`config.mk`:
```
export PLATFORM = asap7
export DESIGN_NAME = rx_dram_writer
export DESIGN_NICKNAME = d
export VERILOG_FILES = /design/src/rtl/rx_dram_writer.sv
export SDC_FILE = /design/constraint.sdc
export NUM_CORES = 1
export LEC_CHECK = 0
export ABC_AREA = 1
export BUFFER_PORTS_ARGS = -buffer_cell BUFx4_ASAP7_75t_R
export CAP_MARGIN = 20
export CORE_ASPECT_RATIO = 0.5
export CORE_MARGIN = 2
export CORE_UTILIZATION = 55
export CORNER = TC
export DETAILED_ROUTE_END_ITERATION = 10
export PLACE_DENSITY_LB_ADDON = 0.2
export SYNTH_ARGS = -nofsm -noshare
export SYNTH_HDL_FRONTEND = slang
export SYNTH_SLANG_ARGS = --single-unit
```
`constraint.sdc`:
```
# times in ps, capacitances in fF
create_clock -name DRAM_RD_clk -period 405 [get_ports DRAM_RD_clk]
set_input_delay 20.25 -clock DRAM_RD_clk [delete_from_list [all_inputs] [get_ports DRAM_RD_clk]]
set_output_delay 20.25 -clock DRAM_RD_clk [all_outputs]
set_load 1 [all_outputs]
```
`src/rtl/rx_dram_writer.sv`:
```
`timescale 1ns/1ps
`default_nettype none
// +--------------------------------------------------------------------------+
// | rx_dram_writer: drains 128-word RX packets, packs 4x16b lanes per 64b     |
// | DRAM write, checks 0xDEAD/0xBEEF framing. Rev 1.0                         |
// +--------------------------------------------------------------------------+
module rx_dram_writer #(
  parameter int DATA_WIDTH   = 64,
  parameter int ADDR_WIDTH   = 25,
  parameter int BASE_ADDR    = 0,
  parameter int REGION_WORDS = 1048576,
  parameter int PKT_WORDS    = 128
) (
  input  logic                  DRAM_RD_clk,
  input  logic                  rst_n,
  input  logic                  Enable,
  input  logic                  Buffer_Data_Ready,
  input  logic                  RX_Buffer_empty,
  input  logic [15:0]           Buffer_RD_Data,
  output logic                  DRAM_RD_req,
  output logic                  DRAM_WR_req,
  output logic [ADDR_WIDTH-1:0] DRAM_WR_addr,
  output logic [DATA_WIDTH-1:0] DRAM_WR_data,
  input  logic                  DRAM_WR_waitrequest,
  output logic [31:0]           Pkt_Count,
  output logic [15:0]           Pkt_Err_Count,
  output logic                  Wrapped,
  output logic                  Busy
);

  localparam int                    c_wcnt_w    = $clog2(PKT_WORDS + 1);
  localparam logic [ADDR_WIDTH-1:0] c_base_addr = ADDR_WIDTH'(BASE_ADDR);
  localparam logic [ADDR_WIDTH-1:0] c_last_addr = ADDR_WIDTH'(BASE_ADDR + REGION_WORDS - 1);
  localparam logic [c_wcnt_w-1:0]   c_pkt_words = c_wcnt_w'(PKT_WORDS);
  localparam logic [c_wcnt_w-1:0]   c_last_word = c_wcnt_w'(PKT_WORDS - 1);

  typedef enum logic [2:0] {
    S_IDLE    = 3'd0,
    S_READ    = 3'd1,
    S_CAPTURE = 3'd2,
    S_WRITE   = 3'd3,
    S_DONE    = 3'd4
  } state_t;

  state_t                r_state;
  state_t                w_next;
  logic [c_wcnt_w-1:0]   r_word_cnt;
  logic [1:0]            r_lane;
  logic [DATA_WIDTH-1:0] r_data;
  logic [ADDR_WIDTH-1:0] r_addr;
  logic                  r_wrapped;
  logic                  r_busy;
  logic                  r_err_flag;
  logic [31:0]           r_pkt_cnt;
  logic [15:0]           r_err_cnt;
  logic                  w_rd_req;
  logic                  w_wr_req;
  logic                  w_accept;
  logic                  w_frame_bad;

  always_ff @(posedge DRAM_RD_clk or negedge rst_n) begin
    if (!rst_n) r_state <= S_IDLE;
    else        r_state <= w_next;
  end

  // A pop is only ever issued from READ with data present, so the upstream
  // buffer can never underflow even when it empties mid-packet.
  always_comb begin
    w_next   = r_state;
    w_rd_req = 1'b0;
    w_wr_req = 1'b0;
    case (r_state)
      S_IDLE: begin
        if (Enable && Buffer_Data_Ready && !RX_Buffer_empty) w_next = S_READ;
      end
      S_READ: begin
        if (!RX_Buffer_empty) begin
          w_rd_req = 1'b1;
          w_next   = S_CAPTURE;
        end
      end
      S_CAPTURE: w_next = (r_lane == 2'd3) ? S_WRITE : S_READ;
      S_WRITE: begin
        w_wr_req = 1'b1;
        if (!DRAM_WR_waitrequest) w_next = (r_word_cnt == c_pkt_words) ? S_DONE : S_READ;
      end
      S_DONE:  w_next = S_IDLE;
      default: w_next = S_IDLE;
    endcase
  end

  assign w_accept    = (r_state == S_WRITE) && !DRAM_WR_waitrequest;
  assign w_frame_bad = ((r_word_cnt == '0)          && (Buffer_RD_Data != 16'hDEAD)) ||
                       ((r_word_cnt == c_last_word) && (Buffer_RD_Data != 16'hBEEF));

  always_ff @(posedge DRAM_RD_clk or negedge rst_n) begin
    if (!rst_n) begin
      r_word_cnt <= '0;
      r_lane     <= 2'd0;
      r_data     <= '0;
      r_addr     <= c_base_addr;
      r_wrapped  <= 1'b0;
      r_busy     <= 1'b0;
      r_err_flag <= 1'b0;
      r_pkt_cnt  <= 32'd0;
      r_err_cnt  <= 16'd0;
    end else begin
      case (r_state)
        S_IDLE: begin
          if (w_next == S_READ) begin
            r_busy     <= 1'b1;
            r_err_flag <= 1'b0;
            r_word_cnt <= '0;
            r_lane     <= 2'd0;
          end
        end
        S_CAPTURE: begin
          r_data[{r_lane, 4'b0000} +: 16] <= Buffer_RD_Data;
          r_word_cnt <= r_word_cnt + 1'b1;
          r_lane     <= r_lane + 1'b1;
          if (w_frame_bad) r_err_flag <= 1'b1;
        end
        S_WRITE: begin
          if (w_accept) begin
            if (r_addr == c_last_addr) begin
              r_addr    <= c_base_addr;
              r_wrapped <= 1'b1;
            end else begin
              r_addr <= r_addr + 1'b1;
            end
          end
        end
        S_DONE: begin
          r_pkt_cnt <= r_pkt_cnt + 32'd1;
          if (r_err_flag && (r_err_cnt != 16'hFFFF)) r_err_cnt <= r_err_cnt + 16'd1;
          r_busy <= 1'b0;
        end
        default: ;
      endcase
    end
  end

  assign DRAM_RD_req   = w_rd_req;
  assign DRAM_WR_req   = w_wr_req;
  assign DRAM_WR_addr  = r_addr;
  assign DRAM_WR_data  = r_data;
  assign Pkt_Count     = r_pkt_cnt;
  assign Pkt_Err_Count = r_err_cnt;
  assign Wrapped       = r_wrapped;
  assign Busy          = r_busy;

endmodule
`default_nettype wire

```
# --- After elaboration in Yosys (flattened, before gate mapping) ---
# Cells that the tools add are included.
op_classes:
  addsub: 6
  eq_ne: 14
  n_shift: 2
  mux: 20
  n_reduce_logical: 19
op_table:
  columns: ["operator", "n"]
  rows:
  - ["bitwise mux 64 bit", 1]
  - ["variable shift 16 x 8 -> 64 bit (first input constant)", 1]
  - ["indexed part select 16 x 8 -> 64 bit", 1]
  - ["inequality test 16 bit (second input constant)", 3]
  - ["adder 32 x 1 -> 32 bit (second input constant)", 1]
  - ["adder 25 x 1 -> 25 bit (second input constant)", 1]
  - ["equality test 25 x 20 -> 1 bit (second input constant)", 1]
  - ["2-to-1 mux 25 bit", 1]
  - ["adder 16 x 1 -> 16 bit (second input constant)", 1]
  - ["case mux 8 bit (2 select lines)", 1]
  - ["2-to-1 mux 3 bit", 4]
  - ["case mux 3 bit (4 select lines)", 1]
  - ["adder 8 x 1 -> 8 bit (second input constant)", 1]
  - ["equality test 8 x 7 -> 1 bit (second input constant)", 1]
  - ["equality test 8 bit (second input constant)", 1]
  - ["zero test 8 bit", 1]
  - ["2-to-1 mux 8 bit", 1]
  - ["negator 6 -> 8 bit", 1]
  - ["AND reduction 2 bit", 4]
  - ["equality test 3 x 1 -> 1 bit (second input constant)", 2]
  - ["equality test 3 x 2 -> 1 bit (second input constant)", 2]
  - ["logical AND 1 bit", 6]
  - ["2-to-1 mux 1 bit", 6]
  - ["AND reduction 3 bit", 2]
  - ["other kinds (11)", 16]
word_totals:
  ff_bits: 153
  input_bits: 22
  out_inout_bits: 141
  wordCells: 71

# --- Longest topological paths before layout ---
# Gate-level depths: netlist (run 1).
depth:
  ltp_word: 7
  mapped_depth: 10
  ltp_nobuf: 9

# --- Least setup slack after synthesis (run 1) ---
# Ideal clock, no wire load.
synth_path:
  path_type: "reg-to-reg"
  from: "register r_state[1]"
  to: "register r_pkt_cnt[17] (netlist: Pkt_Count[17])"
  setup_time_ps: 18.9
  t_arrival_ps: 289.1
  t_required_ps: 386.1
  slack_ps: 97.0
  path_stages_with_launch: 7
  path_buffers: 0
  synth_period_minus_slack_ps: 308.0
  cell_sequence: "DFFASRHQNx1 NAND3x2 NOR3x1 NAND3x1 INVx1 AND2x2 XOR2x2"
synth_via:
  elab_chain_len: 1
synth_rtl:
  columns: ["element", "line_no", "text"]
  rows:
  - ["from (decl)", "45", "state_t r_state;"]
  - ["from (signal assigned)", "63", "else r_state <= w_next;"]
  - ["equality test 3 bit", "108", "case (r_state)"]
  - ["to (signal assigned)", "134", "r_pkt_cnt <= r_pkt_cnt + 32'd1;"]
  - ["to (decl)", "54", "logic [31:0] r_pkt_cnt;"]
# Every way passes these cells.
# A chain may end at the register's enable or synchronous reset.

# --- Worst setup path in the final report (run 1) ---
layout_path:
  from: "register r_state[1]"
  to: "register r_data[5] (netlist: DRAM_WR_data[5])"
layout_via:
  elab_chain_len: 1
layout_rtl:
  columns: ["element", "line_no", "text"]
  rows:
  - ["equality test 3 x 2 -> 1 bit", "108", null]
  - ["to (signal, indexed assignment)", "118", "r_data[{r_lane, 4'b0000} +: 16] <= Buffer_RD_Data;"]
  - ["to (decl)", "49", "logic [DATA_WIDTH-1:0] r_data;"]
# Every way passes these cells.

==> flow_metrics.py, run 1 <==
metrics = {
    "routing": {
        "wl_per_cell_um": 1.97,
        "drt_iter0_markers": 182,
        "drtAntennaViolNets": 0,
        "wl_um": 2540,
        "vias_per_cell": 6.45,
        "drt-pass1-iter-count": 6,
        "drc": 0,
        "num_vias": 8349,
    },
    "power_and_ir_drop": {
        "p_leak_nw": 121,
        "p_switching_uw": 504,
        "peakVddDrop_mv": 4.84,
        "seqPwrFrac": 0.381,
        "p_comb_frac": 0.358,
        "p_clk_frac": 0.262,
        "p_per_area_mw_per_mm2": 9950,
        "intPower_mw": 1.00,
        "switching_share": 0.334,
    },
    "critical_path": {
        "crit_fanout": 30,
        "reg2regPathDepth": 7,
        "crit_chain": "INVx1, AND3x1, AND3x1, BUFx3, NOR2x1, AO21x1, BUFx2",
        "criticalPathCategory": "register to register",
        "r2r-start": "r_state[1]",
        "crit_path_start_kind": "register",
        "cp_slowest_cell": "DFFASRHQNx1",
        "path_common_cell": "AND3x1",
        "critPathCaptureType": "register",
        "worstPathRequired_ps": 484,
        "cp-startpoint": "r_state[1]",
        "cp.arrival_ps": 423,
        "worst-r2r-setup-slack_ps": 61,
        "slowest_delay_ps": 82,
    },
    "timing": {
        "worst_pin_slew_ps": 163,
        "setup_viol": 0,
        "fin_crit_ps": 344,
        "fin_skew_ps": 5.23,
        "clock.fmax_ghz": 2.90,
        "drv_slew": 0,
        "finalCritPeriodShare": 0.850,
        "relSlewSlack": 0.490,
        "rsz0062_at_grt": "no",
        "finalSetupTns_ps": 0,
        "finalHoldViolations": 0,
    },
    "die": {
        "start_util": 0.572,
        "ioPinCount": 163,
        "core_area_um2": 206,
        "fp.dieW_um": 24.7,
        "rows": 37,
        "die_area_um2": 355,
        "die_h_um": 14.4,
    },
    "placed_design": {
        "portBuffers": 162,
        "gp_congestion": 0.565,
        "dpl.hpwl_um": 1890,
        "dp_cells": 1207,
    },
    "hold_path": {
        "hp-class": "input pin to register",
        "hp-start": "Buffer_RD_Data[0]",
        "holdPathStages": 4,
    },
    "clock_tree": {
        "cts-root-buf": "BUFx4",
        "clock-sinks": 153,
        "clk_pin_slew_ps": 16,
        "clock_latency_ps": 86,
        "ctsHtreeMaxLevel": 4,
        "numCtsBuffers": 17,
        "cts_buffer_depth": 2,
        "cts_tree": "built",
    },
    "yosys": {
        "synthArstFlopShare": 1.00,
        "syn_area_um2": 118,
        "synth.largest_area_cell": "DFFASRHQNx1",
        "synth_top_cells_by_count": "INVx1, DFFASRHQNx1, NOR2x1",
        "ys_seq_elements": 153,
        "synthCells": 829,
        "yosys_warnings": 1,
        "synth_area_leaders": "DFFASRHQNx1, NOR2x1, XOR2x2, INVx1, AO21x1",
        "synth_top_area_frac": 0.492,
        "synth_ff_type": "DFFASRHQNx1",
        "yosysSeqAreaShare": 0.492,
        "ys_types": 33,
        "yosysMostFrequentCell": "INVx1",
        "syn_area_per_cell_um2": 0.142,
    },
    "cells_and_area": {
        "n_antenna_cell": 0,
        "areaGrowthSynthToFinish_pct": 28.6,
        "multi_input_area_um2": 50.6,
        "regArea_um2": 58.0,
        "nFillCells": 1052,
        "fin_cells": 1294,
        "drive_above_1_share": 0.298,
        "nets": 1229,
    },
    "grt": {
        "grt_use_total": 0.0875,
        "grt_pass1_wl_um": 4010,
        "overflow": 0,
        "grt_max_degree": 65,
        "grt_pass1_vias": 7801,
    },
    "flow_run": {
        "cap_viol_max_count": 0,
    },
    "outcome": {
        "status": "complete, no violations",
    },
}
==> placed cells by master, fill, tap and decap left out, types with 13 or more instances in the layout <==
cell type	count
TIEHIx1	153
XOR2x2	52
AND2x2	28
AND3x1	44
AO21x1	77
BUFx10	18
NAND2x1	51
BUFx2	54
OAI21x1	24
AOI21x1	13
INVx1	170
DFFASRHQNx1	153
BUFx4	163
NOR2x1	122
==> worst max-delay path, delay by kind of cell, from the launching register on <==
kind                   cells  cell delay [ps]
AO/OA/AOI/OAI              1               25
AND/OR/NAND/NOR            3              106
flip-flops                 1               82
buffers and inverters      3              115
==> layer usage <==
metal | track usage | vias to the layer above | wire, um
M3 | 0.186 | 506 | 1330
M6 | 0 | 0 | 0
M7 | 0 | - | 0
M5 | 0.0281 | 0 | 119
M4 | 0.0360 | 153 | 264
M1 | - | 3154 | -
M2 | 0.177 | 4536 | 833
==> power groups by stage <==
stage	Combinational, mW	Clock [mW]	Sequential, mW
finish	0.539	0.395	0.574
global route	0.570	0.416	0.581
floorplan	0.315	0	0.569
CTS	0.543	0.399	0.574
global placement	0.523	0	0.579
detailed placement	0.530	0	0.580
==> through the flow <==
step / power [mW] / setup slack, ps / cell area, um2 / utilization / hold slack [ps]
floorplan: 0.884 / 97.0 / 125 / - / -0.913
global placement: 1.10 / 71.2 / 143 / 0.692 / 52.9
detailed placement: 1.11 / 64.1 / 143 / 0.692 / 53.4
CTS: 1.52 / 61.5 / 151 / 0.731 / 0.250
global route: 1.57 / 48.9 / 152 / 0.736 / 0.239
finish: 1.51 / 60.7 / 152 / 0.736 / 6.35
==> layout make-up <==
cell class,count,share of cell area
clock buffers,21,0.0270
multi-input cells,482,0.334
well taps,74,0.0142
tie cells,153,0.0441
clock inverters,11,0.00548
flip-flops and latches,153,0.382
inverters,176,0.0514
repair buffers,224,0.141
==> worst paths after layout <==
check | to
max | DRAM_WR_data[5]
min | DRAM_WR_data[48]
max reg2reg | DRAM_WR_data[5]
min reg2reg | Pkt_Err_Count[15]
max in group asynchronous | DRAM_WR_data[4]
min in group asynchronous | Pkt_Count[8]
==> registers in the layout, indices dropped and copies added (netlist names) <==
| register | cells |
|---|---|
| r_err_flag | 1 |
| Wrapped | 1 |
| r_lane | 2 |
| r_word_cnt | 8 |
| DRAM_WR_addr | 25 |
| Pkt_Err_Count | 16 |
| r_state | 3 |
| Pkt_Count | 32 |
| Busy | 1 |
| DRAM_WR_data | 64 |
==> kinds of logic (layout without fill, tap and decap cells) <==
kind of cell    count (synthesis)  in the layout  synth area share
compound gates                127            127             0.107
xor+xnor                       53             53            0.0721
buf+inv                       193            432            0.0783
flops                         153            153             0.492
other cells                     1            153          0.000371
simple gates                  302            302             0.250
==> timing repair <==
action                    4_1_cts  5_1_grt
hold buffers                   42       13
hold endpoints to repair      127       39
setup buffers                   0        0
(Power assumes the default switching activity.)
==> inputs of run 2 (changes only) <==
ABC_AREA = default   (was 1)
==> run 2 against run 1 <==
Net effect:
- synthesized cell count shrank 14%
- first-iteration DRC count decreased by 6.0%
- wire length down 2.5%
- critical endpoint is now Pkt_Count[27]
==> flow_metrics.py, run 2 <==
metrics = {
    "die": {
        "start_util": 0.573,
        "die_h_um": 13.8,
        "rows": 35,
        "ioPinCount": 163,
        "die_area_um2": 326,
        "core_area_um2": 185,
        "fp.dieW_um": 23.6,
    },
    "yosys": {
        "yosys.area_share.simple": 0.185,
        "syn_area_per_cell_um2": 0.149,
        "syn_area_um2": 106,
        "yosys.area_share.adder": 0,
        "synth_comb_area_leader": "simple AND/OR/NAND/NOR gates",
        "synth_top_cells_by_count": "INVx1, DFFASRHQNx1, NOR2x1",
        "synth-compound-area-share": 0.0956,
        "synth_ff_type": "DFFASRHQNx1",
        "yosysSeqAreaShare": 0.548,
        "yosys_warnings": 1,
        "synth_area_leaders": "DFFASRHQNx1, XNOR2x2, INVx1, NOR2x1, AO21x1",
        "ys_seq_elements": 153,
        "yosys.area_share.xor_xnor": 0.0890,
        "synth_top_area_frac": 0.548,
        "yosysMostFrequentCell": "INVx1",
        "synthCells": 710,
        "synth.largest_area_cell": "DFFASRHQNx1",
        "ys_types": 26,
        "synthArstFlopShare": 1.00,
    },
    "critical_path": {
        "slowest_delay_ps": 88,
        "cp_num_buf_inv": 0,
        "reg2regPathDepth": 5,
        "crit_family": "simple AND/OR/NAND/NOR gates",
        "crit_fanout": 16,
        "critPathCaptureType": "register",
        "worstPathRequired_ps": 469,
        "crit_cells": 5,
        "cp.arrival_ps": 422,
        "crit_path_start_kind": "register",
        "crit_chain": "OR4x1, OR3x1, OR5x2, OR4x2, XNOR2x2",
        "cp_slowest_cell": "OR5x2",
        "criticalPathCategory": "register to register",
    },
    "clock_tree": {
        "ctsHtreeMaxLevel": 4,
        "cts-root-buf": "BUFx4",
        "clock-sinks": 153,
        "cts_setup_buffers": 0,
        "cts_buffer_depth": 2,
        "clk_pin_slew_ps": 15,
        "numCtsBuffers": 17,
        "clock_latency_ps": 84,
        "cts_tree": "built",
    },
    "grt": {
        "grt_use_total": 0.0907,
        "grt_max_degree": 61,
        "overflow": 0,
        "grt_pass1_vias": 7112,
        "grt_pass1_wl_um": 3820,
    },
    "cells_and_area": {
        "layout_commonest_cell": "BUFx4",
        "final_cell_area_um2": 139,
        "mostFrequentLayoutCells": "BUFx4, INVx1, DFFASRHQNx1, TIEHIx1, NOR2x1",
        "largest_reg_flops": 64,
        "fin_cells": 1154,
        "final_util": 0.751,
        "drive_above_1_share": 0.320,
        "nets": 1096,
        "n_antenna_cell": 0,
        "areaGrowthSynthToFinish_pct": 31.0,
    },
    "timing": {
        "setup_viol": 0,
        "hold_ws_ps": 5.21,
        "fin_crit_ps": 358,
        "rsz0062_at_grt": "no",
        "drv_slew": 0,
        "worst_pin_slew_ps": 232,
        "finalHoldViolations": 0,
        "finalWorstSetupSlack_ps": 47.3,
        "finalCritPeriodShare": 0.883,
        "clock.fmax_ghz": 2.80,
        "relSlewSlack": 0.275,
        "fin_skew_ps": 5.39,
        "finalSetupTns_ps": 0,
    },
    "routing": {
        "num_vias": 7741,
        "vias_per_cell": 6.71,
        "wl_m4_um": 332,
        "drtAntennaViolNets": 0,
        "wl_per_cell_um": 2.15,
        "wl_m3_um": 1200,
        "drt-pass1-iter-count": 4,
        "drc": 0,
        "m2_length_um": 833,
        "wl_um": 2480,
        "drt_iter0_markers": 171,
    },
    "power_and_ir_drop": {
        "peakVddDrop_mv": 4.51,
        "p_leak_nw": 106,
        "p_per_area_mw_per_mm2": 11700,
        "p_total_mw": 1.62,
    },
    "placed_design": {
        "dpl.hpwl_um": 1790,
        "portBuffers": 162,
        "gp_congestion": 0.568,
        "post-place-ws_ps": 54.7,
        "placed_area_um2": 130,
        "dp_cells": 1081,
    },
    "outcome": {
        "status": "complete, no violations",
    },
    "flow_run": {
        "cap_viol_max_count": 0,
    },
    "hold_path": {
        "hp-class": "input pin to register",
        "holdPathStages": 5,
    },
}
run 2: changes by cell type in the layout (fill, tap and decap cells not counted), moves of 15 or more:
cell     change
OR4x1       +25
XNOR2x2     +49
OR3x1       +36
XOR2x2      -52
NOR2x1      -54
OA21x2      +15
AND3x1      -34
NAND2x1     -33
run 2: per-layer routing:
layer  GRT usage  share of wire  vias up
M7             0              0        -
M5        0.0266          0.044        2
M4        0.0492           0.13      126
M2         0.195           0.34     4217
M1             -              -     2791
M6             0              0        0
M3         0.176           0.49      605
run 2: logic make-up after synthesis:
logic type | count (synthesis)
simple gates | 213
xor+xnor | 58
compound gates | 105
flops | 153
buf+inv | 180
other cells | 1
run 2: what timing repair did:
item	CTS	global route
hold buffers	41	3
hold endpoints to repair	116	8
resized for setup	0	0
run 2: path summary, 6_finish.rpt:
path / startpoint / to / slack [ps]
min in group asynchronous: rst_n / DRAM_WR_addr[23] / 10
worst min register to register: Pkt_Err_Count[15] / Pkt_Err_Count[15] / 59
worst min-delay path: Buffer_RD_Data[8] / DRAM_WR_data[56] / 5
worst max-delay path: Pkt_Count[6] / Pkt_Count[27] / 47
max in group asynchronous: rst_n / DRAM_WR_data[9] / 296
worst max register to register: Pkt_Count[6] / Pkt_Count[27] / 47
run 2: power by group:
part | leakage (nW) | switching, mW | internal (mW) | total, mW
clock network | 7.45 | 0.169 | 0.245 | 0.414
registers | 24.5 | 0.102 | 0.516 | 0.618
logic | 74.1 | 0.243 | 0.343 | 0.586
total | 106 | 0.514 | 1.10 | 1.62
run 2: layout make-up:
type | count | area [um2]
flip-flops and latches | 153 | 58.0
clock buffers | 25 | 4.78
fillers | 891 | 46.1
tie cells | 153 | 6.69
inverters | 159 | 6.95
multi-input cells | 376 | 39.1
clock inverters | 4 | 0.350
repair buffers | 214 | 20.7
well taps | 70 | 2.04
run 2: tightest hold or removal path, cell delays in order:
cell and delay [ps]:
BUFx2 15, BUFx4 26, INVx1 12, NOR2x1 11, AO21x1 19
==> inputs of run 3 (changes only) <==
PLACE_DENSITY = 0.81   (was default)
PLACE_DENSITY_LB_ADDON = default   (was 0.2)
==> run 3 against run 2 <==
Net effect:
- the run now ends with negative hold slack unresolved
- flip-flop and latch count unchanged
- clock skew increased by 1.2 ps
- register-to-register slack got worse by 3 ps
- power decreased by 1.2%
- combinational power about the same
- final area decreased by 0.12%
- sequential share of layout area about the same
- global-route usage about the same
- critical endpoint is now Pkt_Count[22]
==> flow_metrics.py, run 3 (synthesized netlist as in run 2, its figures left out) <==
metrics = {
    "routing": {
        "drt-pass1-iter-count": 4,
        "drtAntennaViolNets": 0,
        "wl_per_cell_um": 2.11,
        "wl_um": 2430,
        "num_vias": 7616,
        "drc": 0,
        "wl_m4_um": 349,
        "vias_per_cell": 6.60,
        "wl_m3_um": 1200,
        "m2_length_um": 772,
        "drt_iter0_markers": 172,
    },
    "hold_path": {
        "hp-class": "input pin to asynchronous set/reset pin",
    },
    "timing": {
        "fin_crit_ps": 360,
        "relSlewSlack": 0.238,
        "worst_pin_slew_ps": 244,
        "fin_skew_ps": 6.58,
        "setup_viol": 0,
        "finalSetupTns_ps": 0,
        "drv_slew": 0,
        "clock.fmax_ghz": 2.78,
        "finalCritPeriodShare": 0.890,
        "finalHoldViolations": 1,
        "hold_ws_ps": -3.15,
        "rsz0062_at_grt": "no",
    },
    "critical_path": {
        "r2r-start": "Pkt_Count[6]",
        "cp.arrival_ps": 425,
        "crit_fanout": 16,
        "cp_slowest_cell": "OR5x2",
        "cp-startpoint": "Pkt_Count[6]",
        "slowest_delay_ps": 89,
        "criticalPathCategory": "register to register",
        "critPathCaptureType": "register",
        "crit_chain": "OR4x1, OR3x1, OR5x2, OR4x2, XNOR2x2",
        "worstPathRequired_ps": 470,
        "crit_path_start_kind": "register",
    },
    "die": {
        "die_area_um2": 326,
        "die_h_um": 13.8,
        "start_util": 0.573,
        "ioPinCount": 163,
        "core_area_um2": 185,
        "rows": 35,
        "fp.dieW_um": 23.6,
    },
    "power_and_ir_drop": {
        "p_leak_nw": 105,
        "peakVddDrop_mv": 4.40,
        "p_per_area_mw_per_mm2": 11500,
    },
    "clock_tree": {
        "ctsHtreeMaxLevel": 4,
        "cts_tree": "built",
        "cts-root-buf": "BUFx4",
        "numCtsBuffers": 17,
        "clock_latency_ps": 85,
        "clock-sinks": 153,
        "cts_buffer_depth": 2,
        "clk_pin_slew_ps": 16,
    },
    "grt": {
        "grt_pass1_vias": 7125,
        "use_m2": 0.188,
        "grt_pass1_wl_um": 3820,
        "grtUsagem3": 0.180,
        "busiest_layer": "M2",
        "grt_use_m4": 0.0489,
        "overflow": 0,
        "grt_max_degree": 73,
        "grt_use_total": 0.0907,
    },
    "cells_and_area": {
        "layout_commonest_cell": "BUFx4",
        "n_antenna_cell": 0,
        "drive_above_1_share": 0.320,
        "nets": 1093,
        "largest_reg_flops": 64,
        "areaGrowthSynthToFinish_pct": 30.8,
        "mostFrequentLayoutCells": "BUFx4, INVx1, DFFASRHQNx1, TIEHIx1, NOR2x1",
    },
    "outcome": {
        "violations": "negative hold slack",
        "status": "complete, but fails checks",
    },
    "placed_design": {
        "dpl.hpwl_um": 1780,
        "portBuffers": 162,
        "gp_congestion": 0.549,
    },
    "flow_run": {
        "cap_viol_max_count": 0,
    },
}
## run 3: final timing paths
path	depth (start not counted)	to	slack, ps
worst max-delay path	5	Pkt_Count[22]	45
worst min-delay path	4	r_word_cnt[5]	-3
worst max register to register	5	Pkt_Count[22]	45
worst min register to register	1	Pkt_Err_Count[15]	60
max in group asynchronous	4	Pkt_Count[1]	304
min in group DRAM_RD_clk	4	DRAM_WR_data[14]	3
## run 3: per-stage QoR
stage / std cells / setup WS (ps) / util / power [mW] / area [um2]
after floorplan: 862 / 67.7 / - / 0.952 / 112
after global placement: 1083 / 58.4 / 0.706 / 1.19 / 130
after detailed placement: 1083 / 52.6 / 0.706 / 1.20 / 130
after CTS: 1153 / 46.2 / 0.749 / 1.60 / 138
after global routing: 1154 / 35.9 / 0.750 / 1.66 / 138
final: 1154 / 44.7 / 0.750 / 1.60 / 138
## run 3: repair_timing
item / CTS / global route
resized for setup: 0 / 0
setup buffers: 0 / 0
hold buffers: 38 / 1
endpoints found under the hold margin: 123 / 1
## run 3: layout make-up
class	instances	area, um2
Clock buffer	20	3.92
Clock inverter	12	1.30
Fill cell	911	46.2
Inverter	159	6.95
Multi-Input combinational cell	376	39.1
Sequential cell	153	58.0
Tap cell	70	2.04
Tie cell	153	6.69
Timing Repair Buffer	211	20.4
## run 3: worst max-delay path, delay by kind of cell (launching register included)
family                    cells  cell delay (ps)
and+or+nand+nor               4              236
DFF                           1               73
xor gates and xnor gates      1               30
## run 3: report_power, final
part | switching, mW | total (mW) | leakage, nW | internal, mW
Sequential | 0.0995 | 0.615 | 24.5 | 0.515
Combinational | 0.241 | 0.583 | 73.9 | 0.342
Clock | 0.186 | 0.400 | 7.11 | 0.214
Total | 0.526 | 1.60 | 105 | 1.07
## run 3: per-layer routing
layer	share of wire	vias up
M2	0.32	4108
M6	0	0
M7	0	-
M1	-	2788
M4	0.14	134
M5	0.046	0
M3	0.49	586
